===== config.mk =====
export PLATFORM = asap7
export DESIGN_NAME = alu_sub_seq32_flat
export DESIGN_NICKNAME = d
export VERILOG_FILES = /design/src/rtl/alu_sub_seq32_if.sv /design/src/rtl/alu_sub_seq32.sv /design/src/flat_wrapper.sv
export SDC_FILE = /design/constraint.sdc
export NUM_CORES = 1
export LEC_CHECK = 0
export BUFFER_PORTS_ARGS = -buffer_cell BUFx2_ASAP7_75t_R
export CAP_MARGIN = 20
export CORE_ASPECT_RATIO = 0.5
export CORE_MARGIN = 1.5
export CORE_UTILIZATION = 34
export CORNER = BC
export DETAILED_ROUTE_END_ITERATION = 6
export PLACE_DENSITY = 0.61
export SKIP_CTS_REPAIR_TIMING = 1
export SLEW_MARGIN = 20
export SYNTH_ARGS = -nofsm -noshare
export SYNTH_HDL_FRONTEND = slang
export SYNTH_SLANG_ARGS = --single-unit

===== constraint.sdc =====
# times in ps, capacitances in fF
create_clock -name clk -period 365 [get_ports clk]
set_input_delay 109.5 -clock clk [delete_from_list [all_inputs] [get_ports clk]]
set_output_delay 109.5 -clock clk [all_outputs]
set_load 2 [all_outputs]

===== src/rtl/alu_sub_seq32_if.sv =====
// -----------------------------------------------------------------------------
// alu_sub_seq32_if
// Operand-request and result handshake bundle for the sequenced subtractor.
//
//   op_valid / op_ready        operand handshake (requester -> sequencer)
//   op_a, op_b, op_bin         minuend, subtrahend, borrow-in
//   res_valid / res_ready      result handshake (sequencer -> consumer)
//   res_diff                   op_a - op_b - op_bin, mod 2^DATA_W
//   res_borrow/zero/neg/ovf    result flags
//
// Modports: slave  = the sequencer itself
//           master = the requester / result consumer
// -----------------------------------------------------------------------------
interface alu_sub_seq32_if #(
    parameter int DATA_W = 32
);
    logic              op_valid;
    logic              op_ready;
    logic [DATA_W-1:0] op_a;
    logic [DATA_W-1:0] op_b;
    logic              op_bin;
    logic              res_valid;
    logic              res_ready;
    logic [DATA_W-1:0] res_diff;
    logic              res_borrow;
    logic              res_zero;
    logic              res_neg;
    logic              res_ovf;

    modport slave (
        input  op_valid, op_a, op_b, op_bin, res_ready,
        output op_ready, res_valid, res_diff, res_borrow, res_zero, res_neg, res_ovf
    );

    modport master (
        output op_valid, op_a, op_b, op_bin, res_ready,
        input  op_ready, res_valid, res_diff, res_borrow, res_zero, res_neg, res_ovf
    );
endinterface


===== src/rtl/alu_sub_seq32.sv =====
// -----------------------------------------------------------------------------
// alu_sub_seq32
// Multi-cycle DATA_W-bit subtractor built around an external SLICE_W-bit
// subtractor slice. The operands are latched, then fed to the slice one
// SLICE_W-bit chunk per cycle (LSB chunk first) with the borrow chained
// between chunks; the per-chunk differences are reassembled into the result.
//
// Ports:
//   clk, rst_n          clock (rising edge), asynchronous active-low reset
//   flush               synchronous abort back to IDLE (beats op_valid/res_ready)
//   bus (slave)         operand and result handshakes, see alu_sub_seq32_if
//   slice_a, slice_b    chunk operands to the external slice
//   slice_ci            borrow into the slice (1 = borrow)
//   slice_diff          chunk difference from the slice (combinational)
//   slice_co            borrow out of the slice (1 = borrow)
//
// Optional feature: define ALU_SUB_SEQ_OVF_EN to generate the signed overflow
// flag; without it res_ovf is tied to 0.
//
// DATA_W must be a multiple of SLICE_W; the chunk count is derived, not set.
// -----------------------------------------------------------------------------
module alu_sub_seq32 #(
    parameter int DATA_W  = 32,
    parameter int SLICE_W = 8
) (
    input  logic               clk,
    input  logic               rst_n,
    input  logic               flush,
    alu_sub_seq32_if.slave     bus,
    output logic [SLICE_W-1:0] slice_a,
    output logic [SLICE_W-1:0] slice_b,
    output logic               slice_ci,
    input  logic [SLICE_W-1:0] slice_diff,
    input  logic               slice_co
);
    localparam int NSLICE = DATA_W / SLICE_W;
    localparam int IDX_W  = (NSLICE > 1) ? $clog2(NSLICE) : 1;
    localparam logic [IDX_W-1:0] LAST_IDX = IDX_W'(NSLICE - 1);

    typedef enum logic [1:0] {
        IDLE,
        RUN,
        DONE
    } state_e;

    state_e                         state_q, state_d;
    logic                           alive_q;   // low until the first edge after reset
    logic [IDX_W-1:0]               idx_q;
    logic [NSLICE-1:0][SLICE_W-1:0] a_q, b_q, diff_q;
    logic                           bin_q;
    logic                           borrow_q;
    logic                           accept;
    logic                           run_last;
    logic                           done;

    // op_ready is only raised once alive_q is set, so it stays 0 while in reset.
    assign accept   = (state_q == IDLE) && alive_q && bus.op_valid;
    assign run_last = (state_q == RUN) && (idx_q == LAST_IDX);
    assign done     = (state_q == DONE);

    // ---------------------------------------------------------------- state reg
    always_ff @(posedge clk or negedge rst_n) begin
        if (!rst_n) begin
            state_q <= IDLE;
            alive_q <= 1'b0;
        end else begin
            // NOTE: clocked state uses non-blocking assignments so every register
            // samples the pre-edge values regardless of statement order.
            state_q <= state_d;
            alive_q <= 1'b1;
        end
    end

    // --------------------------------------------------------------- next state
    always_comb begin
        state_d = state_q;
        unique case (state_q)
            IDLE:    if (accept)        state_d = RUN;
            RUN:     if (run_last)      state_d = DONE;
            DONE:    if (bus.res_ready) state_d = IDLE;
            default:                    state_d = IDLE;
        endcase
        if (flush) state_d = IDLE;
    end

    // ------------------------------------------------------------------ outputs
    always_comb begin
        // NOTE: every output gets a default before the case, so no branch can
        // leave one unassigned and infer a latch.
        bus.op_ready  = 1'b0;
        bus.res_valid = 1'b0;
        slice_a       = '0;
        slice_b       = '0;
        slice_ci      = 1'b0;
        unique case (state_q)
            IDLE: bus.op_ready = alive_q;
            RUN: begin
                slice_a  = a_q[idx_q];
                slice_b  = b_q[idx_q];
                slice_ci = (idx_q == '0) ? bin_q : borrow_q;
            end
            DONE:    bus.res_valid = 1'b1;
            default: ;
        endcase
    end

    // Result flags only mean anything once all chunks have been captured.
    assign bus.res_diff   = diff_q;
    assign bus.res_borrow = done && borrow_q;
    assign bus.res_zero   = done && (diff_q == '0);
    assign bus.res_neg    = done && diff_q[NSLICE-1][SLICE_W-1];

    // ----------------------------------------------------------------- datapath
    always_ff @(posedge clk or negedge rst_n) begin
        if (!rst_n) begin
            // NOTE: the operand/result registers are cleared too, because
            // res_diff must read 0 while reset is asserted.
            idx_q    <= '0;
            a_q      <= '0;
            b_q      <= '0;
            diff_q   <= '0;
            bin_q    <= 1'b0;
            borrow_q <= 1'b0;
        end else if (flush) begin
            idx_q <= '0;
        end else if (accept) begin
            a_q   <= bus.op_a;
            b_q   <= bus.op_b;
            bin_q <= bus.op_bin;
            idx_q <= '0;
        end else if (state_q == RUN) begin
            diff_q[idx_q] <= slice_diff;
            borrow_q      <= slice_co;
            // Wrap explicitly on exit so a non-power-of-two chunk count is safe.
            idx_q         <= run_last ? '0 : idx_q + 1'b1;
        end
    end

    // ------------------------------------------------------- optional overflow
`ifdef ALU_SUB_SEQ_OVF_EN
    logic ovf_q;

    // Captured with the top chunk, whose MSB is the result sign.
    always_ff @(posedge clk or negedge rst_n) begin
        if (!rst_n) begin
            ovf_q <= 1'b0;
        end else if (flush || accept) begin
            ovf_q <= 1'b0;
        end else if (run_last) begin
            ovf_q <= (a_q[NSLICE-1][SLICE_W-1] != b_q[NSLICE-1][SLICE_W-1]) &&
                     (slice_diff[SLICE_W-1] != a_q[NSLICE-1][SLICE_W-1]);
        end
    end

    assign bus.res_ovf = done && ovf_q;
`else
    assign bus.res_ovf = 1'b0;
`endif

endmodule


===== src/flat_wrapper.sv =====
// flat-port wrapper written by rule: the top's interface ports become plain ports
module alu_sub_seq32_flat 
#(
    parameter int DATA_W  = 32,
    parameter int SLICE_W = 8
)
  (clk, rst_n, flush, slice_a, slice_b, slice_ci, slice_diff, slice_co, bus_op_valid, bus_op_a, bus_op_b, bus_op_bin, bus_res_ready, bus_op_ready, bus_res_valid, bus_res_diff, bus_res_borrow, bus_res_zero, bus_res_neg, bus_res_ovf);
  alu_sub_seq32_if #(.DATA_W(DATA_W)) bus_i ();
  input  logic clk;
  input  logic rst_n;
  input  logic flush;
  output logic [SLICE_W-1:0] slice_a;
  output logic [SLICE_W-1:0] slice_b;
  output logic slice_ci;
  input  logic [SLICE_W-1:0] slice_diff;
  input  logic slice_co;
  input wire logic [$bits(bus_i.op_valid)-1:0] bus_op_valid;
  input wire logic [$bits(bus_i.op_a)-1:0] bus_op_a;
  input wire logic [$bits(bus_i.op_b)-1:0] bus_op_b;
  input wire logic [$bits(bus_i.op_bin)-1:0] bus_op_bin;
  input wire logic [$bits(bus_i.res_ready)-1:0] bus_res_ready;
  output wire logic [$bits(bus_i.op_ready)-1:0] bus_op_ready;
  output wire logic [$bits(bus_i.res_valid)-1:0] bus_res_valid;
  output wire logic [$bits(bus_i.res_diff)-1:0] bus_res_diff;
  output wire logic [$bits(bus_i.res_borrow)-1:0] bus_res_borrow;
  output wire logic [$bits(bus_i.res_zero)-1:0] bus_res_zero;
  output wire logic [$bits(bus_i.res_neg)-1:0] bus_res_neg;
  output wire logic [$bits(bus_i.res_ovf)-1:0] bus_res_ovf;
  assign bus_i.op_valid = bus_op_valid;
  assign bus_i.op_a = bus_op_a;
  assign bus_i.op_b = bus_op_b;
  assign bus_i.op_bin = bus_op_bin;
  assign bus_i.res_ready = bus_res_ready;
  assign bus_op_ready = bus_i.op_ready;
  assign bus_res_valid = bus_i.res_valid;
  assign bus_res_diff = bus_i.res_diff;
  assign bus_res_borrow = bus_i.res_borrow;
  assign bus_res_zero = bus_i.res_zero;
  assign bus_res_neg = bus_i.res_neg;
  assign bus_res_ovf = bus_i.res_ovf;
  alu_sub_seq32 #(.DATA_W(DATA_W), .SLICE_W(SLICE_W)) u_core (.clk(clk), .rst_n(rst_n), .flush(flush), .bus(bus_i), .slice_a(slice_a), .slice_b(slice_b), .slice_ci(slice_ci), .slice_diff(slice_diff), .slice_co(slice_co));
endmodule

==> metrics, run 1 <==
status complete, no violations; CORE AREA roughly 220 um^2; power density cells 12,300 nW/um^2; Yosys cell types 27; post-synthesis cell area between 70 and 80 um^2; Max Slew Vio Count 0; Synth top area share a little over 50%; slew margin rel. between 50% and 60%; final hold vios 0; DP HPWL 1.35 mm; CTS clk-pin slew, worst paths about 22 ps; Seq/Total Area, Yosys around half; via count 5,476; # DRC 0; clk root buf BUFx4; Syn-to-layout area delta 21.3%; WL/cell ~2.2 um; fin nets roughly 830; Bufs on Longest Clock Path 2; Seq cells post-synth roughly 100; Worst-Skew Late Latency just over 50 ps; total track usage under 10%; RSZ-0062 raised after global routing false; Worst-Margin Slew 144 ps; FMAX 2800 MHz; DP Cell Count about 810; drt initial violations roughly 160; Startpoint Class flip-flop; CP Capture Type output pin; Final period util between 90% and 100%; total die area 327 um^2; Starting Density 35.0%; peak supply drop 2.88 mV; Layout Utilization a little over two fifths; Final Non-Filler Cells 827; PortBufs about 130; crit path kind flip-flop to output pin; total of max-cap violations 0; H-tree Lvls 3; Mapped Cells roughly 530; final setup violation count 0; largest net degree at the start of global routing 65; Final Hold Slack ~48 ps; RePlAce Congestion about 0.56; final WL 1.81 mm; vias in the first global route 5,133; crit path time final ~360 ps; post-synth top area cell DFFASRHQNx1; top area cells in the synthesized netlist DFFASRHQNx1 (52%), NAND2x1 (7.6%), OA21x2 (6.7%), AO21x1 (6.7%), OA211x2 (5.1%); warnings from Yosys 1; routed vias/inst roughly 6.6; die extent in x 24.1 um; Sink Count slightly above 100; CP max FO 64; Core Rows 38; arrival time worst endpoint approximately 250 ps; ys flop type DFFASRHQNx1; first-pass GRT wire length between 2 and 3 mm; CTS tree built; Antenna Violating Nets Remaining 0; I/O pin count 134; total CTS buffers 9; clock skew 3.64 ps; Worst Hold Class flip-flop to flip-flop; Async S/R FF share, synth 100%; Ant. Diodes 0; die height approximately 14 um; share of cells above drive strength 1 around two fifths; Syn Area/Cell ~0.14 um^2; Crit path required time around 260 ps; gr ovfl total 0; Leakage Power between 0.04 and 0.05 uW; Setup TNS Final 0 ps; first-pass detailed-route iteration total 4
==> path summary, 6_finish.rpt <==
check | startpoint | depth (start not counted) | to | slack, ps
max in group asynchronous | rst_n | 2 | u_core.b_q[4] | 200
max | u_core.idx_q[0] | 5 | slice_b[5] | 8
min reg2reg | u_core.a_q[8] | 2 | u_core.a_q[8] | 48
max reg2reg | u_core.state_q[0] | 4 | u_core.b_q[26] | 140
min in group asynchronous | rst_n | 1 | u_core.b_q[19] | 77
min | u_core.a_q[8] | 2 | u_core.a_q[8] | 48
==> stage by stage <==
stage          power, uW  setup slack [ps]  cell area (um^2)
3_5_place_dp         878              74.3              89.9
3_3_place_gp         876              75.9              89.9
2_1_floorplan        787               100              80.2
6_report            1130              8.32              91.9
4_1_cts             1140              15.4              91.9
5_1_grt             1170            0.0352              91.9
==> synth_stat cells (8+ instances only) <==
cell           n
AND4x1         8
AO21x2         8
AND2x2        37
NOR2x1        32
OA21x2        50
OA211x2       33
DFFASRHQNx1  103
BUFx2         15
NAND2x1       66
INVx1         73
AO21x1        58
BUFx3         13
==> flip-flops by register name, summed over array words and instances, names as in the netlist <==
name / count
u_core.bin_q: 1
u_core.state_q: 2
u_core.borrow_q: 1
u_core.a_q: 32
u_core.idx_q: 2
u_core.alive_q: 1
u_core.bus.res_diff: 32
u_core.b_q: 32
==> critical path, stage by stage (launching register included) <==
cell	delay, ps
DFFASRHQNx1	73
BUFx24	39
NAND2x1	18
OA211x2	21
OA21x2	16
BUFx2	15
==> cell usage in the layout, fill, tap and decap left out, drive strengths merged <==
| cell | count |
|---|---|
| AOI21 | 1 |
| AND3 | 5 |
| OR3 | 1 |
| OR5 | 4 |
| BUF | 157 |
| AO21 | 66 |
| AND2 | 37 |
| XNOR2 | 2 |
| OA211 | 33 |
| TIEHI | 104 |
| AO32 | 1 |
| OA21 | 50 |
| NAND2 | 67 |
| DFFASRHQN | 103 |
| INV | 75 |
| OR4 | 1 |
| AND5 | 3 |
| TIELO | 1 |
| AND4 | 8 |
| NOR2 | 32 |
==> metal layers <==
metal  routed length [um]  global-route usage, %
M4                    145                   2.51
M7                      0                      0
M3                    822                   12.8
M2                    722                   15.0
M6                      0                      0
M5                    117                   2.72
==> where the power goes <==
group          switching, uW  internal [uW]
Sequential              65.5            469
Clock                    139            123
Combinational            153            180
Total                    357            772
==> kinds of logic after synthesis <==
logic type	synth area share, %
simple gates	19.0
compound gates	19.9
buf+inv	8.99
flops	51.6
xor+xnor	0.424
other cells	0.116
==> layout make-up <==
type                            instances  area, um^2
Multi-Input combinational cell        311        29.8
Inverter                               74        3.27
Fill cell                            1137         124
Clock inverter                          1       0.102
Clock buffer                           15        1.82
Tap cell                               76        2.22
Timing Repair Buffer                  142        11.0
Sequential cell                       103        39.0
Tie cell                              105        4.59
(Power assumes the default switching activity.)
==> run 2, diff against run 1 <==
Settings changed: CELL_PAD_IN_SITES_DETAIL_PLACEMENT from default to 1, CELL_PAD_IN_SITES_GLOBAL_PLACEMENT from default to 2, CORE_ASPECT_RATIO 0.5 to 1.5, PLACE_DENSITY 0.61 to 0.83.
==> metrics, run 2 (synthesis gave the netlist of run 1 again) <==
Ant. Diodes 0; crit path time final around 340 ps; gr ovfl total 0; Starting Density 34.5%; CP Capture Type output pin; Final period util roughly 94%; Logic pwr share roughly 29%; total die area about 320 um^2; vias in the first global route approximately 5,500; PortBufs 132; die extent in x 15.2 um; DP HPWL about 1.5 mm; Antenna Violating Nets Remaining 0; slew margin rel. between 50% and 60%; arrival time worst endpoint 233 ps; FMAX 2920 MHz; first-pass detailed-route iteration total 3; Cell Chain, Critical Path INVx1, AND2x2, OA211x2, BUFx2; CORE AREA about 220 um^2; first-pass GRT wire length 3.00 mm; Critical Path Max Stage Delay between 60 and 70 ps; register area 39.0 um^2; Leakage Power roughly 0.045 uW; status complete, no violations; slowest stage cell on the critical path DFFASRHQNx1; CTS clk-pin slew, worst paths 23 ps; WL/cell 2.22 um; Seq pwr share approximately 46%; share of cells above drive strength 1 between 30% and 40%; # DRC 0; final instance area 93.6 um^2; largest net degree at the start of global routing 47; Core Rows 67; Worst-Margin Slew approximately 130 ps; peak supply drop about 3 mV; total of max-cap violations 0; total track usage between 7 and 8%; final WL slightly below 2 mm; crit path kind flip-flop to output pin; final hold vios 0; Crit path max-delay family flip-flops; Crit path required time about 260 ps; Crit path buffers/inverters 2; switching share of power between 30% and 40%; Max Slew Vio Count 0; placed cell area between 90 and 100 um^2; P_int 808 uW; Startpoint Class flip-flop; Worst-Skew Late Latency between 40 and 50 ps; filler cell count 1,449; P_sw ~360 uW; most frequent cells in the layout BUFx2 (133), TIEHIx1 (104), DFFASRHQNx1 (103), INVx1 (73), NAND2x1 (66); Worst Hold Class flip-flop to flip-flop; Multi-input gate area between 20 and 30 um^2; routed vias/inst just over 6; die height about 21 um; clock skew ~3 ps; final setup violation count 0; Setup TNS Final 0 ps; RSZ-0062 raised after global routing false; via count between 5,000 and 6,000; clk root buf BUFx4; Final Hold Slack 48.0 ps; commonest non-fill, non-tap cell in the layout BUFx2; H-tree Lvls 3; CP max FO 20; RePlAce Congestion approximately 0.55; fin nets 825; Total Power approximately 1200 uW; Layout Utilization between 40% and 50%; total CTS buffers 9; I/O pin count between 100 and 150; CTS tree built; Clock power frac 25.6%; Sink Count around 100; Syn-to-layout area delta 23.6%; Bufs on Longest Clock Path 2; drt initial violations between 150 and 200; power density cells around 12,000 nW/um^2
==> run 2: cell types whose count changed in the layout (fill, tap and decap cells not counted) <==
cell and change:
BUFx12 +3, BUFx2 -1, BUFx24 -1, BUFx6f +1, BUFx8 -1, INVx5 -1
==> run 2: stage by stage <==
step / instances / setup slack (ps)
4_1_cts: 885 / 18.0
6_report: 885 / 22.2
2_1_floorplan: 631 / 100
3_3_place_gp: 869 / 81.8
5_1_grt: 885 / 7.76
3_5_place_dp: 869 / 75.6
==> run 2: cell type report <==
cell class / count / share of cell area, %
Clock buffer: 16 / 2.43
Sequential cell: 103 / 41.7
Inverter: 74 / 3.49
Multi-Input combinational cell: 311 / 31.8
Tap cell: 134 / 4.17
Tie cell: 105 / 4.91
Timing Repair Buffer: 142 / 11.5
==> run 2: worst min-delay path: stages, from the launching register on <==
cell and delay [ps]:
DFFASRHQNx1 40, INVx1 7, AO21x1 15
==> run 2: path summary, 6_finish.rpt <==
check | start | end | slack (ps) | cells past startpoint
max in group asynchronous | rst_n | u_core.bus.res_diff[26] | 203 | 2
worst max register to register | u_core.idx_q[0] | u_core.bus.res_diff[20] | 134 | 5
worst min-delay path | u_core.a_q[8] | u_core.a_q[8] | 48 | 2
worst max-delay path | u_core.state_q[0] | slice_ci | 22 | 4
worst min register to register | u_core.a_q[8] | u_core.a_q[8] | 48 | 2
min in group asynchronous | rst_n | u_core.b_q[28] | 69 | 1
==> run 2: metal layers <==
layer	wire [um]	global-route usage [%]
M2	711	14.8
M3	1030	16.0
M4	157	2.70
M5	70	2.27
M6	0	0
M7	0	0
==> run 2: power groups by stage <==
stage	registers (uW)	logic, uW	clock network [uW]
detailed placement	545	335	0
global route	538	353	314
CTS	534	337	302
floorplan	534	253	0
finish	533	335	299
global placement	543	332	0
==> run 3, diff against run 2 <==
Settings changed: CAP_MARGIN 20 to 30, CORE_MARGIN 1.5 to 0.5.
Clock period 365 ps to 405 ps, I/O delays scaled along.
==> metrics, run 3 (synthesis gave the netlist of run 1 again) <==
final hold vios 0; most frequent cells in the layout BUFx2 (132), TIEHIx1 (104), DFFASRHQNx1 (103), INVx1 (73), NAND2x1 (66); die extent in x about 13 um; filler cell count 1,440; largest net degree at the start of global routing 60; Ant. Diodes 0; total die area about 250 um^2; drt initial violations 109; fin nets 823; Final Hold Slack around 48 ps; Worst-Margin Slew around 170 ps; Cell Chain, Critical Path INVx1, AND2x2, OA211x2, BUFx2; Worst-Skew Late Latency 49 ps; Final period util 87.6%; clk root buf BUFx4; Core Rows 67; first-pass GRT wire length 2.81 mm; gr ovfl total 0; RSZ-0062 raised after global routing false; Crit path buffers/inverters 2; WL M4 156 um; crit path time final 355 ps; status complete, no violations; power density cells around 11,000 nW/um^2; arrival time worst endpoint between 200 and 250 ps; WL/cell just over 2 um; Bufs on Longest Clock Path 2; M3 wire length roughly 940 um; DP HPWL roughly 1.3 mm; routed vias/inst 6.23; first-pass detailed-route iteration total 4; final WL 1.78 mm; DP Cell Count between 800 and 900; I/O pin count ~130; Clock power frac 24.1%; switching share of power about a third; Crit path required time 284 ps; final setup violation count 0; die height 19.3 um; Syn-to-layout area delta 22.9%; worst setup path start u_core.state_q[0]; Seq pwr share ~47%; commonest non-fill, non-tap cell in the layout BUFx2; P_sw about 330 uW; CTS clk-pin slew, worst paths roughly 23 ps; min setup slack post-route about 50 ps; CTS tree built; Worst Hold Class flip-flop to flip-flop; clock skew 2.63 ps; Logic pwr share 29.2%; P_int about 690 uW; Max Slew Vio Count 0; M2 Wirelength approximately 600 um; total track usage ~8.7%; slew margin rel. between 40 and 50%; Final Non-Filler Cells ~880; Leakage Power ~0.045 uW; hold path start u_core.a_q[28]; PortBufs between 100 and 150; CP Capture Type output pin; Sink Count 103; CP max FO 20; via count 5,500; CORE AREA about 220 um^2; Antenna Violating Nets Remaining 0; total of max-cap violations 0; reg2reg start u_core.state_q[0]; total CTS buffers 9; Critical Path Max Stage Delay between 60 and 70 ps; Crit path max-delay family flip-flops; Setup TNS Final 0 ps; Starting Density about a third; RePlAce Congestion 0.565; FMAX 2820 MHz; # DRC 0; pre-CTS setup slack between 100 and 150 ps; share of cells above drive strength 1 between 30% and 40%; Startpoint Class flip-flop; peak supply drop between 2 and 3 mV; vias in the first global route 5,500; slowest stage cell on the critical path DFFASRHQNx1; Total Power 1030 uW; crit path kind flip-flop to output pin; H-tree Lvls 3
[run 3: path summary, 6_finish.rpt]
path                             endpoint  slack [ps]  cells after the start
min                        u_core.a_q[28]          48                      2
max in group asynchronous  u_core.b_q[26]         215                      2
max                              slice_ci          50                      4
min in group asynchronous   u_core.a_q[7]          87                      1
min reg2reg                u_core.a_q[28]          48                      2
max reg2reg                u_core.a_q[31]         170                      4
[run 3: power by group through the flow]
stage          registers [uW]  logic (uW)  clock network, uW
2_1_floorplan             481         228                  0
3_3_place_gp              489         295                  0
3_5_place_dp              490         299                  0
4_1_cts                   480         301                251
5_1_grt                   485         316                260
6_report                  480         300                247
[run 3: layer usage]
metal  GRT usage [%]  vias up  part of all wire (%)
M7                 0        -                     0
M6                 0        0                     0
M5              2.68        0                   3.8
M4              2.76       81                   8.8
M3              19.0      322                    53
M2              18.0     3066                    35
M1                 -     2031                     -
[run 3: metrics by stage]
stage	util, %	cell area, um^2
final	42.6	93.1
after global placement	41.6	91.1
after floorplan	-	80.2
after detailed placement	41.6	91.1
after global routing	42.6	93.1
after CTS	42.6	93.1
[run 3: layout make-up]
| type | count | area [um^2] | area share [%] |
|---|---|---|---|
| Clock buffer | 12 | 1.62 | 1.74 |
| Clock inverter | 4 | 0.394 | 0.423 |
| Multi-Input combinational cell | 311 | 29.8 | 32.0 |
| Sequential cell | 103 | 39.0 | 41.9 |
| Timing Repair Buffer | 140 | 10.5 | 11.3 |
| Inverter | 74 | 3.27 | 3.51 |
| Tie cell | 105 | 4.59 | 4.93 |
| Tap cell | 134 | 3.91 | 4.20 |
[run 3: worst min-delay path, delay by kind of cell, from the launching register on]
kind | cells | cell delay (ps)
flip-flops | 1 | 40
AO/OA/AOI/OAI | 1 | 15
buffers and inverters | 1 | 7
